==> src/rtl/mips_pkg.sv <==
// Shared definitions for the multi-cycle MIPS controller and its ALU decoder.
// Holds opcode/funct constants, ALU control codes, mux encodings, the FSM state
// enum, the per-state control bundle and small decode helpers.
package mips_pkg;

  localparam int unsigned NumStates = 13;
  localparam int unsigned StateW    = $clog2(NumStates);
  localparam int unsigned AluCtrlW  = 4;

  // Opcodes (IR[31:26])
  localparam logic [5:0] OpRtype = 6'b000000;
  localparam logic [5:0] OpLw    = 6'b100011;
  localparam logic [5:0] OpSw    = 6'b101011;
  localparam logic [5:0] OpBeq   = 6'b000100;
  localparam logic [5:0] OpBne   = 6'b000101;
  localparam logic [5:0] OpAddi  = 6'b001000;
  localparam logic [5:0] OpJ     = 6'b000010;

  // R-type funct (IR[5:0])
  localparam logic [5:0] FnAdd = 6'b100000;
  localparam logic [5:0] FnSub = 6'b100010;
  localparam logic [5:0] FnAnd = 6'b100100;
  localparam logic [5:0] FnOr  = 6'b100101;
  localparam logic [5:0] FnSlt = 6'b101010;

  // ALU operation codes
  localparam logic [AluCtrlW-1:0] AluAnd = 4'b0000;
  localparam logic [AluCtrlW-1:0] AluOr  = 4'b0001;
  localparam logic [AluCtrlW-1:0] AluAdd = 4'b0010;
  localparam logic [AluCtrlW-1:0] AluSub = 4'b0110;
  localparam logic [AluCtrlW-1:0] AluSlt = 4'b0111;

  // ALU B operand select
  localparam logic [1:0] SrcBReg   = 2'b00;
  localparam logic [1:0] SrcBFour  = 2'b01;
  localparam logic [1:0] SrcBImm   = 2'b10;
  localparam logic [1:0] SrcBImmSh = 2'b11;

  // Next-PC select
  localparam logic [1:0] PcSrcAlu    = 2'b00;
  localparam logic [1:0] PcSrcAluOut = 2'b01;
  localparam logic [1:0] PcSrcJump   = 2'b10;

  // ALU operation class handed to the ALU decoder. None yields an all-zero code.
  typedef enum logic [1:0] {
    AluOpNone,
    AluOpAdd,
    AluOpSub,
    AluOpFunct
  } alu_op_e;

  // Encodings 0..12 in declaration order; 13..15 are unreachable.
  typedef enum logic [StateW-1:0] {
    StRst,
    StFetch,
    StDecode,
    StMemAdr,
    StMemRd,
    StMemWb,
    StMemWr,
    StExec,
    StAluWb,
    StBranch,
    StAddiEx,
    StAddiWb,
    StJump
  } state_e;

  // Moore control bundle. *_rdy fields only take effect when memory is ready;
  // branch is resolved against the zero flag outside the register.
  typedef struct packed {
    logic       pc_write;
    logic       pc_write_rdy;
    logic       branch;
    logic       iord;
    logic       mem_read;
    logic       mem_write;
    logic       ir_write_rdy;
    logic       reg_dst;
    logic       mem_to_reg;
    logic       reg_write;
    logic       alu_src_a;
    logic [1:0] alu_src_b;
    alu_op_e    alu_op;
    logic [1:0] pc_src;
    logic       done;
    logic       done_rdy;
  } ctl_t;

  function automatic logic funct_legal(input logic [5:0] fn);
    return fn inside {FnAdd, FnSub, FnAnd, FnOr, FnSlt};
  endfunction

  function automatic logic opcode_legal(input logic [5:0] op, input logic [5:0] fn);
    if (op == OpRtype) return funct_legal(fn);
    return op inside {OpLw, OpSw, OpBeq, OpBne, OpAddi, OpJ};
  endfunction

  function automatic ctl_t state_ctl(input state_e st);
    ctl_t c;
    c = '0;
    case (st)
      StFetch: begin
        c.mem_read     = 1'b1;
        c.ir_write_rdy = 1'b1;
        c.pc_write_rdy = 1'b1;
        c.alu_src_b    = SrcBFour;
        c.alu_op       = AluOpAdd;
        c.pc_src       = PcSrcAlu;
      end
      StDecode: begin
        c.alu_src_b = SrcBImmSh;
        c.alu_op    = AluOpAdd;
      end
      StMemAdr, StAddiEx: begin
        c.alu_src_a = 1'b1;
        c.alu_src_b = SrcBImm;
        c.alu_op    = AluOpAdd;
      end
      StMemRd: begin
        c.mem_read = 1'b1;
        c.iord     = 1'b1;
      end
      StMemWb: begin
        c.reg_write  = 1'b1;
        c.mem_to_reg = 1'b1;
        c.done       = 1'b1;
      end
      StMemWr: begin
        c.mem_write = 1'b1;
        c.iord      = 1'b1;
        c.done_rdy  = 1'b1;
      end
      StExec: begin
        c.alu_src_a = 1'b1;
        c.alu_src_b = SrcBReg;
        c.alu_op    = AluOpFunct;
      end
      StAluWb: begin
        c.reg_write = 1'b1;
        c.reg_dst   = 1'b1;
        c.done      = 1'b1;
      end
      StBranch: begin
        c.alu_src_a = 1'b1;
        c.alu_src_b = SrcBReg;
        c.alu_op    = AluOpSub;
        c.pc_src    = PcSrcAluOut;
        c.branch    = 1'b1;
        c.done      = 1'b1;
      end
      StAddiWb: begin
        c.reg_write = 1'b1;
        c.done      = 1'b1;
      end
      StJump: begin
        c.pc_src   = PcSrcJump;
        c.pc_write = 1'b1;
        c.done     = 1'b1;
      end
      default: c = '0;
    endcase
    return c;
  endfunction

endpackage

==> src/rtl/mips_alu_decoder.sv <==
// Combinational ALU control decoder, shared with the single-cycle CPU.
// Ports:
//   i_alu_op   - ALU operation class (alu_op_e encoding)
//   i_funct    - R-type funct field
//   o_alu_ctrl - ALU operation code
module mips_alu_decoder
  import mips_pkg::*;
(
  input  logic [1:0]          i_alu_op,
  input  logic [5:0]          i_funct,
  output logic [AluCtrlW-1:0] o_alu_ctrl
);

  always_comb begin
    o_alu_ctrl = '0;
    case (alu_op_e'(i_alu_op))
      AluOpAdd: o_alu_ctrl = AluAdd;
      AluOpSub: o_alu_ctrl = AluSub;
      AluOpFunct: begin
        case (i_funct)
          FnAdd:   o_alu_ctrl = AluAdd;
          FnSub:   o_alu_ctrl = AluSub;
          FnAnd:   o_alu_ctrl = AluAnd;
          FnOr:    o_alu_ctrl = AluOr;
          FnSlt:   o_alu_ctrl = AluSlt;
          default: o_alu_ctrl = AluAdd;
        endcase
      end
      default: o_alu_ctrl = '0;
    endcase
  end

endmodule

==> src/rtl/mips_multicycle_ctrl.sv <==
// Main control FSM for the multi-cycle MIPS datapath.
// Ports:
//   i_clk, i_arst         - clock, asynchronous active-high reset
//   i_opcode, i_funct     - IR fields, sampled in DECODE
//   i_zero                - ALU zero flag (branch resolution)
//   i_mem_ready           - memory completes its access this cycle
//   o_pc_write .. o_pc_src - datapath enables and mux selects
//   o_instr_done          - pulse on the last cycle of each instruction
//   o_illegal             - pulse in DECODE on an unsupported instruction
//   o_state               - current state encoding
module mips_multicycle_ctrl
  import mips_pkg::*;
(
  input  logic                i_clk,
  input  logic                i_arst,
  input  logic [5:0]          i_opcode,
  input  logic [5:0]          i_funct,
  input  logic                i_zero,
  input  logic                i_mem_ready,
  output logic                o_pc_write,
  output logic                o_iord,
  output logic                o_mem_read,
  output logic                o_mem_write,
  output logic                o_ir_write,
  output logic                o_reg_dst,
  output logic                o_mem_to_reg,
  output logic                o_reg_write,
  output logic                o_alu_src_a,
  output logic [1:0]          o_alu_src_b,
  output logic [AluCtrlW-1:0] o_alu_ctrl,
  output logic [1:0]          o_pc_src,
  output logic                o_instr_done,
  output logic                o_illegal,
  output logic [StateW-1:0]   o_state
);

  state_e     state_q, state_d;
  logic [5:0] op_q, funct_q;
  ctl_t       ctl_q;
  logic       decode_illegal;
  logic       branch_taken;

  assign decode_illegal = (state_q == StDecode) && !opcode_legal(i_opcode, i_funct);

  always_comb begin
    state_d = state_q;
    case (state_q)
      StRst:    state_d = StFetch;
      StFetch:  state_d = i_mem_ready ? StDecode : StFetch;
      StDecode: begin
        case (i_opcode)
          OpRtype:     state_d = funct_legal(i_funct) ? StExec : StFetch;
          OpLw, OpSw:  state_d = StMemAdr;
          OpBeq, OpBne: state_d = StBranch;
          OpAddi:      state_d = StAddiEx;
          OpJ:         state_d = StJump;
          default:     state_d = StFetch;
        endcase
      end
      StMemAdr: state_d = (op_q == OpLw) ? StMemRd : StMemWr;
      StMemRd:  state_d = i_mem_ready ? StMemWb : StMemRd;
      StMemWb:  state_d = StFetch;
      StMemWr:  state_d = i_mem_ready ? StFetch : StMemWr;
      StExec:   state_d = StAluWb;
      StAluWb:  state_d = StFetch;
      StBranch: state_d = StFetch;
      StAddiEx: state_d = StAddiWb;
      StAddiWb: state_d = StFetch;
      StJump:   state_d = StFetch;
      default:  state_d = StFetch;
    endcase
  end

  // Control bundle is registered from the next state so it lines up with state_q.
  always_ff @(posedge i_clk or posedge i_arst) begin
    if (i_arst) begin
      state_q <= StRst;
      ctl_q   <= '0;
      op_q    <= '0;
      funct_q <= '0;
    end else begin
      state_q <= state_d;
      ctl_q   <= state_ctl(state_d);
      if (state_q == StDecode) begin
        op_q    <= i_opcode;
        funct_q <= i_funct;
      end
    end
  end

  assign branch_taken = (op_q == OpBeq) ? i_zero : !i_zero;

  assign o_pc_write   = ctl_q.pc_write | (ctl_q.pc_write_rdy & i_mem_ready) |
                        (ctl_q.branch & branch_taken);
  assign o_ir_write   = ctl_q.ir_write_rdy & i_mem_ready;
  assign o_instr_done = ctl_q.done | (ctl_q.done_rdy & i_mem_ready) | decode_illegal;
  assign o_illegal    = decode_illegal;
  assign o_iord       = ctl_q.iord;
  assign o_mem_read   = ctl_q.mem_read;
  assign o_mem_write  = ctl_q.mem_write;
  assign o_reg_dst    = ctl_q.reg_dst;
  assign o_mem_to_reg = ctl_q.mem_to_reg;
  assign o_reg_write  = ctl_q.reg_write;
  assign o_alu_src_a  = ctl_q.alu_src_a;
  assign o_alu_src_b  = ctl_q.alu_src_b;
  assign o_pc_src     = ctl_q.pc_src;
  assign o_state      = state_q;

  mips_alu_decoder u_alu_decoder (
    .i_alu_op   (ctl_q.alu_op),
    .i_funct    (funct_q),
    .o_alu_ctrl (o_alu_ctrl)
  );

endmodule

==> config.mk <==
export PLATFORM = ihp-sg13g2
export DESIGN_NAME = mips_multicycle_ctrl
export DESIGN_NICKNAME = d
export VERILOG_FILES = /design/src/rtl/mips_pkg.sv /design/src/rtl/mips_alu_decoder.sv /design/src/rtl/mips_multicycle_ctrl.sv
export SDC_FILE = /design/constraint.sdc
export NUM_CORES = 1
export LEC_CHECK = 0
export ABC_AREA = 1
export BUFFER_PORTS_ARGS = -buffer_cell sg13g2_buf_2
export CELL_PAD_IN_SITES_DETAIL_PLACEMENT = 1
export CELL_PAD_IN_SITES_GLOBAL_PLACEMENT = 1
export CORE_ASPECT_RATIO = 0.8
export CORE_MARGIN = 35
export CORE_UTILIZATION = 34
export CTS_CLUSTER_SIZE = 6
export DETAILED_ROUTE_END_ITERATION = 6
export PLACE_DENSITY = 0.7
export SYNTH_ARGS = -nofsm -noshare
export SYNTH_HDL_FRONTEND = slang
export SYNTH_SLANG_ARGS = --single-unit
==> constraint.sdc <==
create_clock -name i_clk -period 2.9 [get_ports i_clk]
set_input_delay 0.435 -clock i_clk [delete_from_list [all_inputs] [get_ports i_clk]]
set_output_delay 0.435 -clock i_clk [all_outputs]
set_load 0.1 [all_outputs]
==> report_table.html, run 1 <==
<table>
<tr><th>Metric</th><th>Value</th></tr>
<tr><th colspan="2">Drt</th></tr>
<tr><td>DRC viols</td><td>0</td></tr>
<tr><td>Remaining antenna violation count</td><td>0</td></tr>
<tr><td>Post-detailed-routing wire length</td><td>6190 µm</td></tr>
<tr><td>Vias</td><td>1323</td></tr>
<tr><td>Wirelength per Cell</td><td>25.9 µm</td></tr>
<tr><td>Vias/cell</td><td>5.54</td></tr>
<tr><td>1st-iter DRT viols</td><td>51</td></tr>
<tr><td>Detailed Routing Iterations Pass 1</td><td>4</td></tr>
<tr><th colspan="2">Setup path</th></tr>
<tr><td>Reg-to-reg slack, setup</td><td>1.42 ns</td></tr>
<tr><td>Data required time at the worst endpoint</td><td>2.47 ns</td></tr>
<tr><td>Critical path launch point type</td><td>flip-flop</td></tr>
<tr><td>R2R Path End</td><td>o_alu_src_a</td></tr>
<tr><td>Worst Path Arrival</td><td>1.25 ns</td></tr>
<tr><td>Depth of the most critical reg-to-reg path</td><td>10</td></tr>
<tr><td>Startpoint of the worst-slack reg-to-reg timing path</td><td>o_state[1]</td></tr>
<tr><td>Peak fanout along the critical path</td><td>3</td></tr>
<tr><td>Category of the worst setup path capture point</td><td>output pin</td></tr>
<tr><td>Category of the most critical setup path</td><td>reg2out</td></tr>
<tr><th colspan="2">GRT</th></tr>
<tr><td>All-layer global routing usage</td><td>3.32%</td></tr>
<tr><td>Global-route wire length before repair</td><td>9420 µm</td></tr>
<tr><td>Maximum number of pins on one net before global-route repair</td><td>9</td></tr>
<tr><td>Antenna violations before repair</td><td>0</td></tr>
<tr><td>Total congestion overflow after global routing</td><td>0</td></tr>
<tr><td>Number of global-route vias before repair</td><td>1467</td></tr>
<tr><th colspan="2">Clock network</th></tr>
<tr><td>Number of setup buffers added after CTS</td><td>0</td></tr>
<tr><td>Clock latency at the later pin of the worst-skew pair</td><td>0.22 ns</td></tr>
<tr><td>Clk slew on worst S/H paths</td><td>0.04 ns</td></tr>
<tr><td>Clock tree from TritonCTS</td><td>done</td></tr>
<tr><td>Post-CTS Resized</td><td>0</td></tr>
<tr><td>Maximum count of clock buffers along a single path</td><td>2</td></tr>
<tr><td>Depth of the CTS H-tree</td><td>3</td></tr>
<tr><td>CTS Buf Count</td><td>9</td></tr>
<tr><td>Sink Count</td><td>31</td></tr>
<tr><td>Hold buffers post-CTS</td><td>0</td></tr>
<tr><td>Root buf cell</td><td>buf_4</td></tr>
<tr><th colspan="2">Power</th></tr>
<tr><td>Static Leak</td><td>266 nW</td></tr>
<tr><td>Seq pwr share</td><td>46.9%</td></tr>
<tr><td>Net switching share of the total power</td><td>39.0%</td></tr>
<tr><td>P_sw</td><td>724 µW</td></tr>
<tr><td>Cell-internal power</td><td>1.13 mW</td></tr>
<tr><td>Power per unit of standard cell area</td><td>556 nW/µm²</td></tr>
<tr><td>Peak supply drop</td><td>5280 µV</td></tr>
<tr><td>Clock Power Share</td><td>11.3%</td></tr>
<tr><td>Combinational fraction of design power</td><td>41.7%</td></tr>
<tr><th colspan="2">Synthesis</th></tr>
<tr><td>Netlist cell types</td><td>24</td></tr>
<tr><td>Warnings, synthesis</td><td>1</td></tr>
<tr><td>Syn_area_per_cell</td><td>15.0 µm²</td></tr>
<tr><td>Portion of synthesized cell area occupied by the leading cell type</td><td>53.1%</td></tr>
<tr><td>Number of cells produced by synthesis</td><td>191</td></tr>
<tr><td>Biggest area contributors in the synthesized netlist</td><td>dfrbpq_1, nor2_1, nand2_1, inv_1, nand3_1</td></tr>
<tr><td>Cell type with the highest aggregate area in the netlist</td><td>dfrbpq_1</td></tr>
<tr><td>Post-synth design cell area</td><td>2860 µm²</td></tr>
<tr><td>Post-synthesis sequential area ratio</td><td>53.1%</td></tr>
<tr><td>Net count after synthesis</td><td>207</td></tr>
<tr><td>Seq cells post-synth</td><td>31</td></tr>
<tr><th colspan="2">Run status</th></tr>
<tr><td>Outcome</td><td>completed</td></tr>
<tr><th colspan="2">Floorplan</th></tr>
<tr><td>FP Rows</td><td>20</td></tr>
<tr><td>Chip Height</td><td>152 µm</td></tr>
<tr><td>Chip Width</td><td>173 µm</td></tr>
<tr><td>Tap cells</td><td>0</td></tr>
<tr><td>Core area</td><td>7730 µm²</td></tr>
<tr><td>Starting density of the core</td><td>37.0%</td></tr>
<tr><td>Top-Level Pins</td><td>39</td></tr>
<tr><td>Area of the die</td><td>26200 µm²</td></tr>
<tr><th colspan="2">STA</th></tr>
<tr><td>Pins over their fanout limit</td><td>0</td></tr>
<tr><td>Final setup skew</td><td>0.00428 ns</td></tr>
<tr><td>Post-layout minimum cycle time</td><td>1.69 ns</td></tr>
<tr><td>Max-slew violations</td><td>0</td></tr>
<tr><td>Final total negative setup slack</td><td>0 ns</td></tr>
<tr><td>RSZ-0062 raised after global routing</td><td>no</td></tr>
<tr><td>Final hold viol count</td><td>0</td></tr>
<tr><td>Transition time at the pin with the least slew margin</td><td>0.269 ns</td></tr>
<tr><td>Final setup violation count</td><td>0</td></tr>
<tr><td>Relative slew margins</td><td>89.3%</td></tr>
<tr><td>Achievable clock frequency</td><td>592 MHz</td></tr>
<tr><td>Final period util</td><td>58.2%</td></tr>
<tr><th colspan="2">Layout</th></tr>
<tr><td>Synth-to-layout area growth</td><td>16.8%</td></tr>
<tr><td>Most frequent cells in the layout</td><td>buf_2, dfrbpq_1, nor2_1</td></tr>
<tr><td>Total non-filler cell area in the finished layout</td><td>3340 µm²</td></tr>
<tr><td>Diodes inserted</td><td>0</td></tr>
<tr><td>Finished Core Util</td><td>43.2%</td></tr>
<tr><td>Largest registers in the final layout</td><td>funct_q: 6 flops, op_q: 6 flops, ctl_q: 5 flops</td></tr>
<tr><td>Share of layout cells above drive strength 1</td><td>25.9%</td></tr>
<tr><td>Leading cell type in the layout, fill and taps excluded</td><td>buf_2</td></tr>
<tr><td>Fill cell count</td><td>567</td></tr>
<tr><td>Nets@finish</td><td>256</td></tr>
<tr><th colspan="2">Flow run</th></tr>
<tr><td>Reported max-cap violation count</td><td>0</td></tr>
<tr><th colspan="2">Placement</th></tr>
<tr><td>Gpl congestion</td><td>0.500</td></tr>
<tr><td>Placed wire-length estimate</td><td>5180 µm</td></tr>
<tr><td>Buffers on Ports</td><td>37</td></tr>
<tr><td>DP Area</td><td>3200 µm²</td></tr>
<tr><th colspan="2">Min path</th></tr>
<tr><td>Hold Path Depth</td><td>2</td></tr>
<tr><td>Origin of the worst min-delay path</td><td>funct_q[4]</td></tr>
<tr><td>Class of the tightest hold or removal check</td><td>reg2reg</td></tr>
<tr><td>Worst-case hold path end point</td><td>funct_q[4]</td></tr>
</table>
==> through the flow <==
stage                     setup WS, ns  hold slack, ns  instances  power (mW)
after CTS                         1.11           0.314        239        1.88
after floorplan                  0.702           0.279        191        1.49
after global routing              1.01           0.336        239        1.96
final                             1.21           0.313        239        1.85
after global placement            1.26           0.294        229        1.65
after detailed placement          1.25           0.301        229        1.66
==> critical path, cell delays in order (launching register included) <==
cell	delay (ns)
dfrbpq_1	0.17
inv_1	0.06
nand2b_1	0.08
nor4_1	0.23
nor2_1	0.09
o21ai_1	0.11
nand3b_1	0.10
buf_2	0.21
==> metal layers <==
layer   global-route usage [%]  up-vias  wire length, µm
Metal5                       0        -                0
Metal2                    7.61      596             3300
Metal1                       -      723                -
Metal4                       0        0               12
Metal3                    5.82        4             2870
==> power by group through the flow <==
stage | Combinational [mW] | Clock [mW] | Sequential [mW]
after detailed placement | 0.784 | 0 | 0.879
after global routing | 0.841 | 0.235 | 0.882
final | 0.774 | 0.210 | 0.871
after floorplan | 0.470 | 0 | 1.02
after global placement | 0.779 | 0 | 0.876
after CTS | 0.788 | 0.219 | 0.872
==> cells in the mapped netlist (all sizes together) <==
cell / number
nor2: 35
dfrbpq: 31
nand2: 28
inv: 27
nand3: 13
a21oi: 9
buf: 7
nand2b: 7
o21ai: 7
nor3: 6
nand3b: 5
nor2b: 4
mux2: 3
nand4: 3
a22oi: 2
a21o: 1
and2: 1
nor4: 1
tielo: 1
==> final cells by class <==
| cell class | instances | area [µm²] | area share (%) |
|---|---|---|---|
| Timing Repair Buffer | 45 | 394 | 11.8 |
| Multi-Input combinational cell | 125 | 1130 | 33.9 |
| Tie cell | 1 | 7.26 | 0.217 |
| Inverter | 27 | 151 | 4.51 |
| Sequential cell | 31 | 1520 | 45.5 |
| Clock inverter | 1 | 5.44 | 0.163 |
| Clock buffer | 9 | 131 | 3.91 |
==> how the worst max path moves through the flow <==
| stage | cells past startpoint | start | slack [ns] | endpoint |
|---|---|---|---|---|
| floorplan | 5 | o_state[1] | 0.70 | o_instr_done |
| global placement | 7 | i_opcode[3] | 1.26 | o_instr_done |
| detailed placement | 7 | i_opcode[3] | 1.25 | o_instr_done |
| CTS | 7 | op_q[4] | 1.11 | o_pc_write |
| global route | 7 | op_q[4] | 1.01 | o_pc_write |
| finish | 7 | op_q[4] | 1.21 | o_pc_write |
==> cell families after synthesis <==
logic type,after synthesis,synth area share (%)
simple gates,103,31.4
buf+inv,34,7.04
flops,31,53.1
compound gates,19,6.28
mux,3,1.90
other cells,1,0.254
Note: power is estimated with default switching activity, not from simulation.
==> run 2, diff against run 1 <==
--- a/config.mk
+++ b/config.mk
@@ -14,7 +14,7 @@
 export CORE_UTILIZATION = 34
 export CTS_CLUSTER_SIZE = 6
 export DETAILED_ROUTE_END_ITERATION = 6
-export PLACE_DENSITY = 0.7
+export PLACE_DENSITY = 0.72
 export SYNTH_ARGS = -nofsm -noshare
 export SYNTH_HDL_FRONTEND = slang
 export SYNTH_SLANG_ARGS = --single-unit
==> constraint.sdc (replaced) <==
create_clock -name i_clk -period 1.55 [get_ports i_clk]
set_input_delay 0.2325 -clock i_clk [delete_from_list [all_inputs] [get_ports i_clk]]
set_output_delay 0.2325 -clock i_clk [all_outputs]
set_load 0.1 [all_outputs]
==> run 2 against run 1 <==
Compared with the run above:
- utilization grew 1.5 points
- non-clock buffer count grew 3
- critical path depth shrank 1
- sequential share of layout area shrank 1.3 points
- power grew 95%
- worst setup slack lost 1.1 ns
- flip-flop and latch count is the same
- die area is the same
- worst hold slack lost 0.12 ns
- global-route usage grew 0.19 points
- clock skew grew 0.0032 ns
- final cell count grew 3.8%
- critical endpoint is now o_instr_done
- largest power group unchanged
- highest routed layer unchanged
==> report_table.html, run 2 (same netlist as run 1, synthesis figures left out) <==
<table>
<tr><th>Metric</th><th>Value</th></tr>
<tr><th colspan="2">Drt</th></tr>
<tr><td>Vias</td><td>1388</td></tr>
<tr><td>Post-detailed-routing wire length</td><td>6560 µm</td></tr>
<tr><td>Remaining antenna violation count</td><td>0</td></tr>
<tr><td>Detailed Routing Iterations Pass 1</td><td>4</td></tr>
<tr><td>Vias/cell</td><td>5.60</td></tr>
<tr><td>1st-iter DRT viols</td><td>75</td></tr>
<tr><td>DRC viols</td><td>0</td></tr>
<tr><td>Wirelength per Cell</td><td>26.4 µm</td></tr>
<tr><th colspan="2">Power</th></tr>
<tr><td>Power after layout</td><td>3.61 mW</td></tr>
<tr><td>Power per unit of standard cell area</td><td>1040 nW/µm²</td></tr>
<tr><td>Peak supply drop</td><td>5070 µV</td></tr>
<tr><td>Static Leak</td><td>260 nW</td></tr>
<tr><th colspan="2">STA</th></tr>
<tr><td>Transition time at the pin with the least slew margin</td><td>0.235 ns</td></tr>
<tr><td>Final period util</td><td>92.1%</td></tr>
<tr><td>Fin worst setup slack</td><td>0.123 ns</td></tr>
<tr><td>Final setup skew</td><td>0.00749 ns</td></tr>
<tr><td>Relative slew margins</td><td>90.6%</td></tr>
<tr><td>Final setup violation count</td><td>0</td></tr>
<tr><td>RSZ-0062 raised after global routing</td><td>no</td></tr>
<tr><td>Achievable clock frequency</td><td>701 MHz</td></tr>
<tr><td>Pins over their fanout limit</td><td>0</td></tr>
<tr><td>Max-slew violations</td><td>0</td></tr>
<tr><td>Final hold viol count</td><td>0</td></tr>
<tr><td>Post-layout minimum cycle time</td><td>1.43 ns</td></tr>
<tr><th colspan="2">Clock network</th></tr>
<tr><td>Root buf cell</td><td>buf_4</td></tr>
<tr><td>Clock latency at the later pin of the worst-skew pair</td><td>0.22 ns</td></tr>
<tr><td>CTS Buf Count</td><td>9</td></tr>
<tr><td>Depth of the CTS H-tree</td><td>3</td></tr>
<tr><td>Maximum count of clock buffers along a single path</td><td>2</td></tr>
<tr><td>Clk slew on worst S/H paths</td><td>0.04 ns</td></tr>
<tr><td>Clock tree from TritonCTS</td><td>done</td></tr>
<tr><td>Sink Count</td><td>31</td></tr>
<tr><th colspan="2">Setup path</th></tr>
<tr><td>Category of the most critical setup path</td><td>reg2out</td></tr>
<tr><td>R2R Path End</td><td>funct_q[2]</td></tr>
<tr><td>Worst Path Arrival</td><td>1.19 ns</td></tr>
<tr><td>Worst setup path endpoint</td><td>o_instr_done</td></tr>
<tr><td>Startpoint of the worst-slack reg-to-reg timing path</td><td>o_state[1]</td></tr>
<tr><td>Data required time at the worst endpoint</td><td>1.32 ns</td></tr>
<tr><td>Category of the worst setup path capture point</td><td>output pin</td></tr>
<tr><td>Critical path launch point type</td><td>flip-flop</td></tr>
<tr><td>Depth of the most critical reg-to-reg path</td><td>7</td></tr>
<tr><td>Startpoint of the most critical setup path</td><td>o_state[1]</td></tr>
<tr><td>Reg-to-reg slack, setup</td><td>0.25 ns</td></tr>
<tr><td>Peak fanout along the critical path</td><td>6</td></tr>
<tr><th colspan="2">Layout</th></tr>
<tr><td>Nets@finish</td><td>259</td></tr>
<tr><td>Largest registers in the final layout</td><td>funct_q: 6 flops, op_q: 6 flops, ctl_q: 5 flops</td></tr>
<tr><td>Leading cell type in the layout, fill and taps excluded</td><td>buf_2</td></tr>
<tr><td>Share of layout cells above drive strength 1</td><td>28.6%</td></tr>
<tr><td>Most frequent cells in the layout</td><td>buf_2, nor2_1, dfrbpq_1</td></tr>
<tr><td>Fill cell count</td><td>564</td></tr>
<tr><td>Synth-to-layout area growth</td><td>20.8%</td></tr>
<tr><td>Diodes inserted</td><td>0</td></tr>
<tr><th colspan="2">Floorplan</th></tr>
<tr><td>Starting density of the core</td><td>37.0%</td></tr>
<tr><td>Top-Level Pins</td><td>39</td></tr>
<tr><td>FP Rows</td><td>20</td></tr>
<tr><td>Core area</td><td>7730 µm²</td></tr>
<tr><td>Tap cells</td><td>0</td></tr>
<tr><td>Chip Width</td><td>173 µm</td></tr>
<tr><td>Area of the die</td><td>26200 µm²</td></tr>
<tr><td>Chip Height</td><td>152 µm</td></tr>
<tr><th colspan="2">Run status</th></tr>
<tr><td>Outcome</td><td>completed</td></tr>
<tr><th colspan="2">Min path</th></tr>
<tr><td>Class of the tightest hold or removal check</td><td>in2reg</td></tr>
<tr><th colspan="2">GRT</th></tr>
<tr><td>Global-route wire length before repair</td><td>10100 µm</td></tr>
<tr><td>All-layer global routing usage</td><td>3.51%</td></tr>
<tr><td>Antenna violations before repair</td><td>0</td></tr>
<tr><td>Maximum number of pins on one net before global-route repair</td><td>9</td></tr>
<tr><td>Number of global-route vias before repair</td><td>1575</td></tr>
<tr><td>Total congestion overflow after global routing</td><td>0</td></tr>
<tr><th colspan="2">Placement</th></tr>
<tr><td>Buffers on Ports</td><td>37</td></tr>
<tr><td>Placed wire-length estimate</td><td>5290 µm</td></tr>
<tr><td>Setup Slack @ Placement</td><td>0.134 ns</td></tr>
<tr><td>Gpl congestion</td><td>0.511</td></tr>
<tr><th colspan="2">Flow run</th></tr>
<tr><td>Reported max-cap violation count</td><td>0</td></tr>
</table>
-- run 2: per-stage QoR --
| stage | instances | hold WS [ns] | utilization [%] | cell area (µm²) | setup TNS (ns) |
|---|---|---|---|---|---|
| 2_1_floorplan | 191 | 0.279 | - | 2880 | -0.366 |
| 3_3_place_gp | 229 | 0.299 | 41.7 | 3220 | 0 |
| 3_5_place_dp | 229 | 0.297 | 41.7 | 3220 | 0 |
| 4_1_cts | 245 | 0.177 | 44.2 | 3410 | 0 |
| 5_1_grt | 248 | 0.173 | 44.7 | 3450 | 0 |
| 6_report | 248 | 0.194 | 44.7 | 3450 | 0 |
-- run 2: what timing repair did --
| item | in CTS | in global routing |
|---|---|---|
| cloned | 0 | 0 |
| setup buffers | 0 | 3 |
| endpoints found under the setup margin | 1 | 3 |
| hold buffers | 0 | 0 |
| gates resized for setup | 1 | 3 |
| pin swaps | 0 | 3 |
-- run 2: worst max-delay path, cell delays in order (launching register included) --
cell and delay [ns]:
dfrbpq_2 0.22, nor2b_2 0.16, inv_2 0.04, nor2_2 0.10, nand3_1 0.14, o21ai_1 0.16
buf_8 0.15
-- run 2: worst min path at each step --
stage,from,to,slack [ns],cells after the start
5_1_grt,i_funct[0],funct_q[0],0.17,3
4_1_cts,i_funct[1],funct_q[1],0.18,3
3_3_place_gp,funct_q[4],funct_q[4],0.30,2
3_5_place_dp,funct_q[4],funct_q[4],0.30,2
6_report,i_funct[1],funct_q[1],0.19,3
2_1_floorplan,funct_q[4],funct_q[4],0.28,2
-- run 2: layer usage --
metal	vias up	part of all wire (%)	wire (µm)	GRT usage, %
Metal4	0	0.47	31	0
Metal5	-	0	0	0
Metal1	741	-	-	-
Metal2	636	47	3060	6.86
Metal3	11	53	3470	7.12
-- run 2: layout make-up --
cell class	instances	area, µm²	area share, %
Clock inverter	1	5.44	0.158
Sequential cell	31	1530	44.2
Inverter	27	152	4.41
Tie cell	1	7.26	0.210
Clock buffer	15	174	5.04
Timing Repair Buffer	48	439	12.7
Multi-Input combinational cell	125	1150	33.3
-- run 2: power by group --
group | total (mW) | switching (mW) | internal (mW)
sequential | 1.64 | 0.112 | 1.53
clock | 0.459 | 0.201 | 0.257
combinational | 1.51 | 1.09 | 0.420
==> run 3, diff against run 2 <==
--- a/config.mk
+++ b/config.mk
@@ -15,6 +15,7 @@
 export CTS_CLUSTER_SIZE = 6
 export DETAILED_ROUTE_END_ITERATION = 6
 export PLACE_DENSITY = 0.72
+export SETUP_SLACK_MARGIN = 0.3
 export SYNTH_ARGS = -nofsm -noshare
 export SYNTH_HDL_FRONTEND = slang
 export SYNTH_SLANG_ARGS = --single-unit
==> run 3 against run 2 <==
Compared with the run above:
- via count increased by 4.4%
- clock skew decreased by 0.00052 ns
- sequential power about the same
- worst setup slack improved by 0.073 ns
- design area increased by 11%
- worst hold slack improved by 0.00079 ns
- fmax increased by 5.4%
- sequential share of layout area decreased by 4.1 points
- utilization increased by 4.7 points
- largest power group is now combinational logic
==> report_table.html, run 3 (same netlist as run 1, synthesis figures left out) <==
<table>
<tr><th>Metric</th><th>Value</th></tr>
<tr><th colspan="2">GRT</th></tr>
<tr><td>Antenna violations before repair</td><td>0</td></tr>
<tr><td>Number of global-route vias before repair</td><td>1549</td></tr>
<tr><td>Maximum number of pins on one net before global-route repair</td><td>9</td></tr>
<tr><td>Global-route wire length before repair</td><td>9960 µm</td></tr>
<tr><td>Total congestion overflow after global routing</td><td>0</td></tr>
<tr><td>All-layer global routing usage</td><td>3.41%</td></tr>
<tr><th colspan="2">Drt</th></tr>
<tr><td>1st-iter DRT viols</td><td>43</td></tr>
<tr><td>Post-detailed-routing wire length</td><td>6760 µm</td></tr>
<tr><td>Detailed Routing Iterations Pass 1</td><td>4</td></tr>
<tr><td>Vias</td><td>1449</td></tr>
<tr><td>Remaining antenna violation count</td><td>0</td></tr>
<tr><td>Wirelength per Cell</td><td>24.6 µm</td></tr>
<tr><td>DRC viols</td><td>0</td></tr>
<tr><td>Vias/cell</td><td>5.27</td></tr>
<tr><th colspan="2">STA</th></tr>
<tr><td>Fin worst setup slack</td><td>0.196 ns</td></tr>
<tr><td>Final period util</td><td>87.3%</td></tr>
<tr><td>Final setup violation count</td><td>0</td></tr>
<tr><td>Achievable clock frequency</td><td>739 MHz</td></tr>
<tr><td>Pins over their fanout limit</td><td>0</td></tr>
<tr><td>Max-slew violations</td><td>0</td></tr>
<tr><td>Relative slew margins</td><td>91.0%</td></tr>
<tr><td>RSZ-0062 raised after global routing</td><td>yes</td></tr>
<tr><td>Final setup skew</td><td>0.00697 ns</td></tr>
<tr><td>Final hold viol count</td><td>0</td></tr>
<tr><td>Transition time at the pin with the least slew margin</td><td>0.226 ns</td></tr>
<tr><td>Post-layout minimum cycle time</td><td>1.35 ns</td></tr>
<tr><th colspan="2">Layout</th></tr>
<tr><td>Share of layout cells above drive strength 1</td><td>37.1%</td></tr>
<tr><td>Diodes inserted</td><td>0</td></tr>
<tr><td>Area of combinational cells with multiple inputs</td><td>1220 µm²</td></tr>
<tr><td>Fill cell count</td><td>546</td></tr>
<tr><td>Sequential Area</td><td>1530 µm²</td></tr>
<tr><td>Largest registers in the final layout</td><td>funct_q: 6 flops, op_q: 6 flops, ctl_q: 5 flops</td></tr>
<tr><td>Synth-to-layout area growth</td><td>33.6%</td></tr>
<tr><td>Total non-filler cell area in the finished layout</td><td>3820 µm²</td></tr>
<tr><td>Most frequent cells in the layout</td><td>buf_2, buf_1, dfrbpq_1</td></tr>
<tr><td>Leading cell type in the layout, fill and taps excluded</td><td>buf_2</td></tr>
<tr><td>Nets@finish</td><td>286</td></tr>
<tr><th colspan="2">Setup path</th></tr>
<tr><td>Peak fanout along the critical path</td><td>2</td></tr>
<tr><td>Critical path launch point type</td><td>flip-flop</td></tr>
<tr><td>Reg-to-reg slack, setup</td><td>0.29 ns</td></tr>
<tr><td>Category of the most critical setup path</td><td>reg2out</td></tr>
<tr><td>Data required time at the worst endpoint</td><td>1.32 ns</td></tr>
<tr><td>Worst Path Arrival</td><td>1.12 ns</td></tr>
<tr><td>Category of the worst setup path capture point</td><td>output pin</td></tr>
<tr><th colspan="2">Placement</th></tr>
<tr><td>Buffers on Ports</td><td>37</td></tr>
<tr><td>Setup Slack @ Placement</td><td>0.219 ns</td></tr>
<tr><td>Placed wire-length estimate</td><td>5110 µm</td></tr>
<tr><td>DP Area</td><td>3240 µm²</td></tr>
<tr><td>Gpl congestion</td><td>0.512</td></tr>
<tr><th colspan="2">Floorplan</th></tr>
<tr><td>Chip Width</td><td>173 µm</td></tr>
<tr><td>Top-Level Pins</td><td>39</td></tr>
<tr><td>Chip Height</td><td>152 µm</td></tr>
<tr><td>FP Rows</td><td>20</td></tr>
<tr><td>Tap cells</td><td>0</td></tr>
<tr><td>Core area</td><td>7730 µm²</td></tr>
<tr><td>Starting density of the core</td><td>37.0%</td></tr>
<tr><td>Area of the die</td><td>26200 µm²</td></tr>
<tr><th colspan="2">Clock network</th></tr>
<tr><td>Root buf cell</td><td>buf_4</td></tr>
<tr><td>Sink Count</td><td>31</td></tr>
<tr><td>Clock latency at the later pin of the worst-skew pair</td><td>0.22 ns</td></tr>
<tr><td>Clk slew on worst S/H paths</td><td>0.04 ns</td></tr>
<tr><td>Depth of the CTS H-tree</td><td>3</td></tr>
<tr><td>Maximum count of clock buffers along a single path</td><td>2</td></tr>
<tr><td>Clock tree from TritonCTS</td><td>done</td></tr>
<tr><td>CTS Buf Count</td><td>9</td></tr>
<tr><th colspan="2">Min path</th></tr>
<tr><td>Class of the tightest hold or removal check</td><td>in2reg</td></tr>
<tr><th colspan="2">Flow run</th></tr>
<tr><td>Reported max-cap violation count</td><td>0</td></tr>
<tr><th colspan="2">Run status</th></tr>
<tr><td>Outcome</td><td>completed</td></tr>
<tr><th colspan="2">Power</th></tr>
<tr><td>Peak supply drop</td><td>9020 µV</td></tr>
<tr><td>Static Leak</td><td>242 nW</td></tr>
<tr><td>Power per unit of standard cell area</td><td>1020 nW/µm²</td></tr>
</table>
run 3: cell count changes in the layout (fill, tap and decap cells not counted), moves of 5 or more:
cell / delta
nand2_1: -6
nor2_2: +7
nand2_2: +6
inv_1: -6
nor2_1: -7
inv_2: +6
buf_1: +21
buf_8: +5
run 3: critical path: stages (launching register included):
cell and delay [ns]:
dfrbpq_2 0.18, nand2b_1 0.09, nor4_2 0.17, nor2_1 0.08, o21ai_1 0.11, nand3b_1 0.13
buf_8 0.14
run 3: path summary, 6_finish.rpt:
path	startpoint	end	cells after the start
max	op_q[5]	o_pc_write	6
min	i_funct[1]	funct_q[1]	3
min reg2reg	funct_q[4]	funct_q[4]	2
max reg2reg	o_state[1]	o_mem_read	12
min in group asynchronous	i_arst	o_pc_src[0]	2
max in group asynchronous	i_arst	o_reg_dst	3
run 3: layer usage:
| metal | vias up | wire length [µm] | global-route usage, % |
|---|---|---|---|
| Metal2 | 644 | 3300 | 6.86 |
| Metal3 | 4 | 3450 | 6.75 |
| Metal4 | 0 | 13 | 0 |
| Metal1 | 801 | - | - |
| Metal5 | - | 0 | 0 |
run 3: area by class of cell:
cell class,instances,area share [%]
clock inverters,1,0.142
inverters,27,4.27
flip-flops and latches,31,40.0
tie cells,1,0.190
clock buffers,15,4.56
repair buffers,75,18.8
multi-input cells,125,32.0
run 3: stage by stage:
step           instances  total power [mW]  util [%]  hold slack, ns  setup TNS (ns)
6_report             275              3.90      49.4           0.194               0
5_1_grt              275              4.12      49.4           0.183               0
4_1_cts              259              3.71      46.3           0.186               0
3_5_place_dp         229              3.13      41.9           0.301               0
3_3_place_gp         229              3.12      41.9           0.296               0
2_1_floorplan        191              2.80         -           0.279          -0.365
run 3: timing repair:
item | in CTS | in global routing
setup buffers | 14 | 16
endpoints found under the setup margin | 10 | 20
pin swaps | 8 | 17
hold buffers | 0 | 0
gates resized for setup | 11 | 31
run 3: where the power goes:
group / switching (mW) / total [mW] / internal, mW
clock network: 0.196 / 0.454 / 0.257
registers: 0.111 / 1.64 / 1.53
logic: 1.20 / 1.81 / 0.610
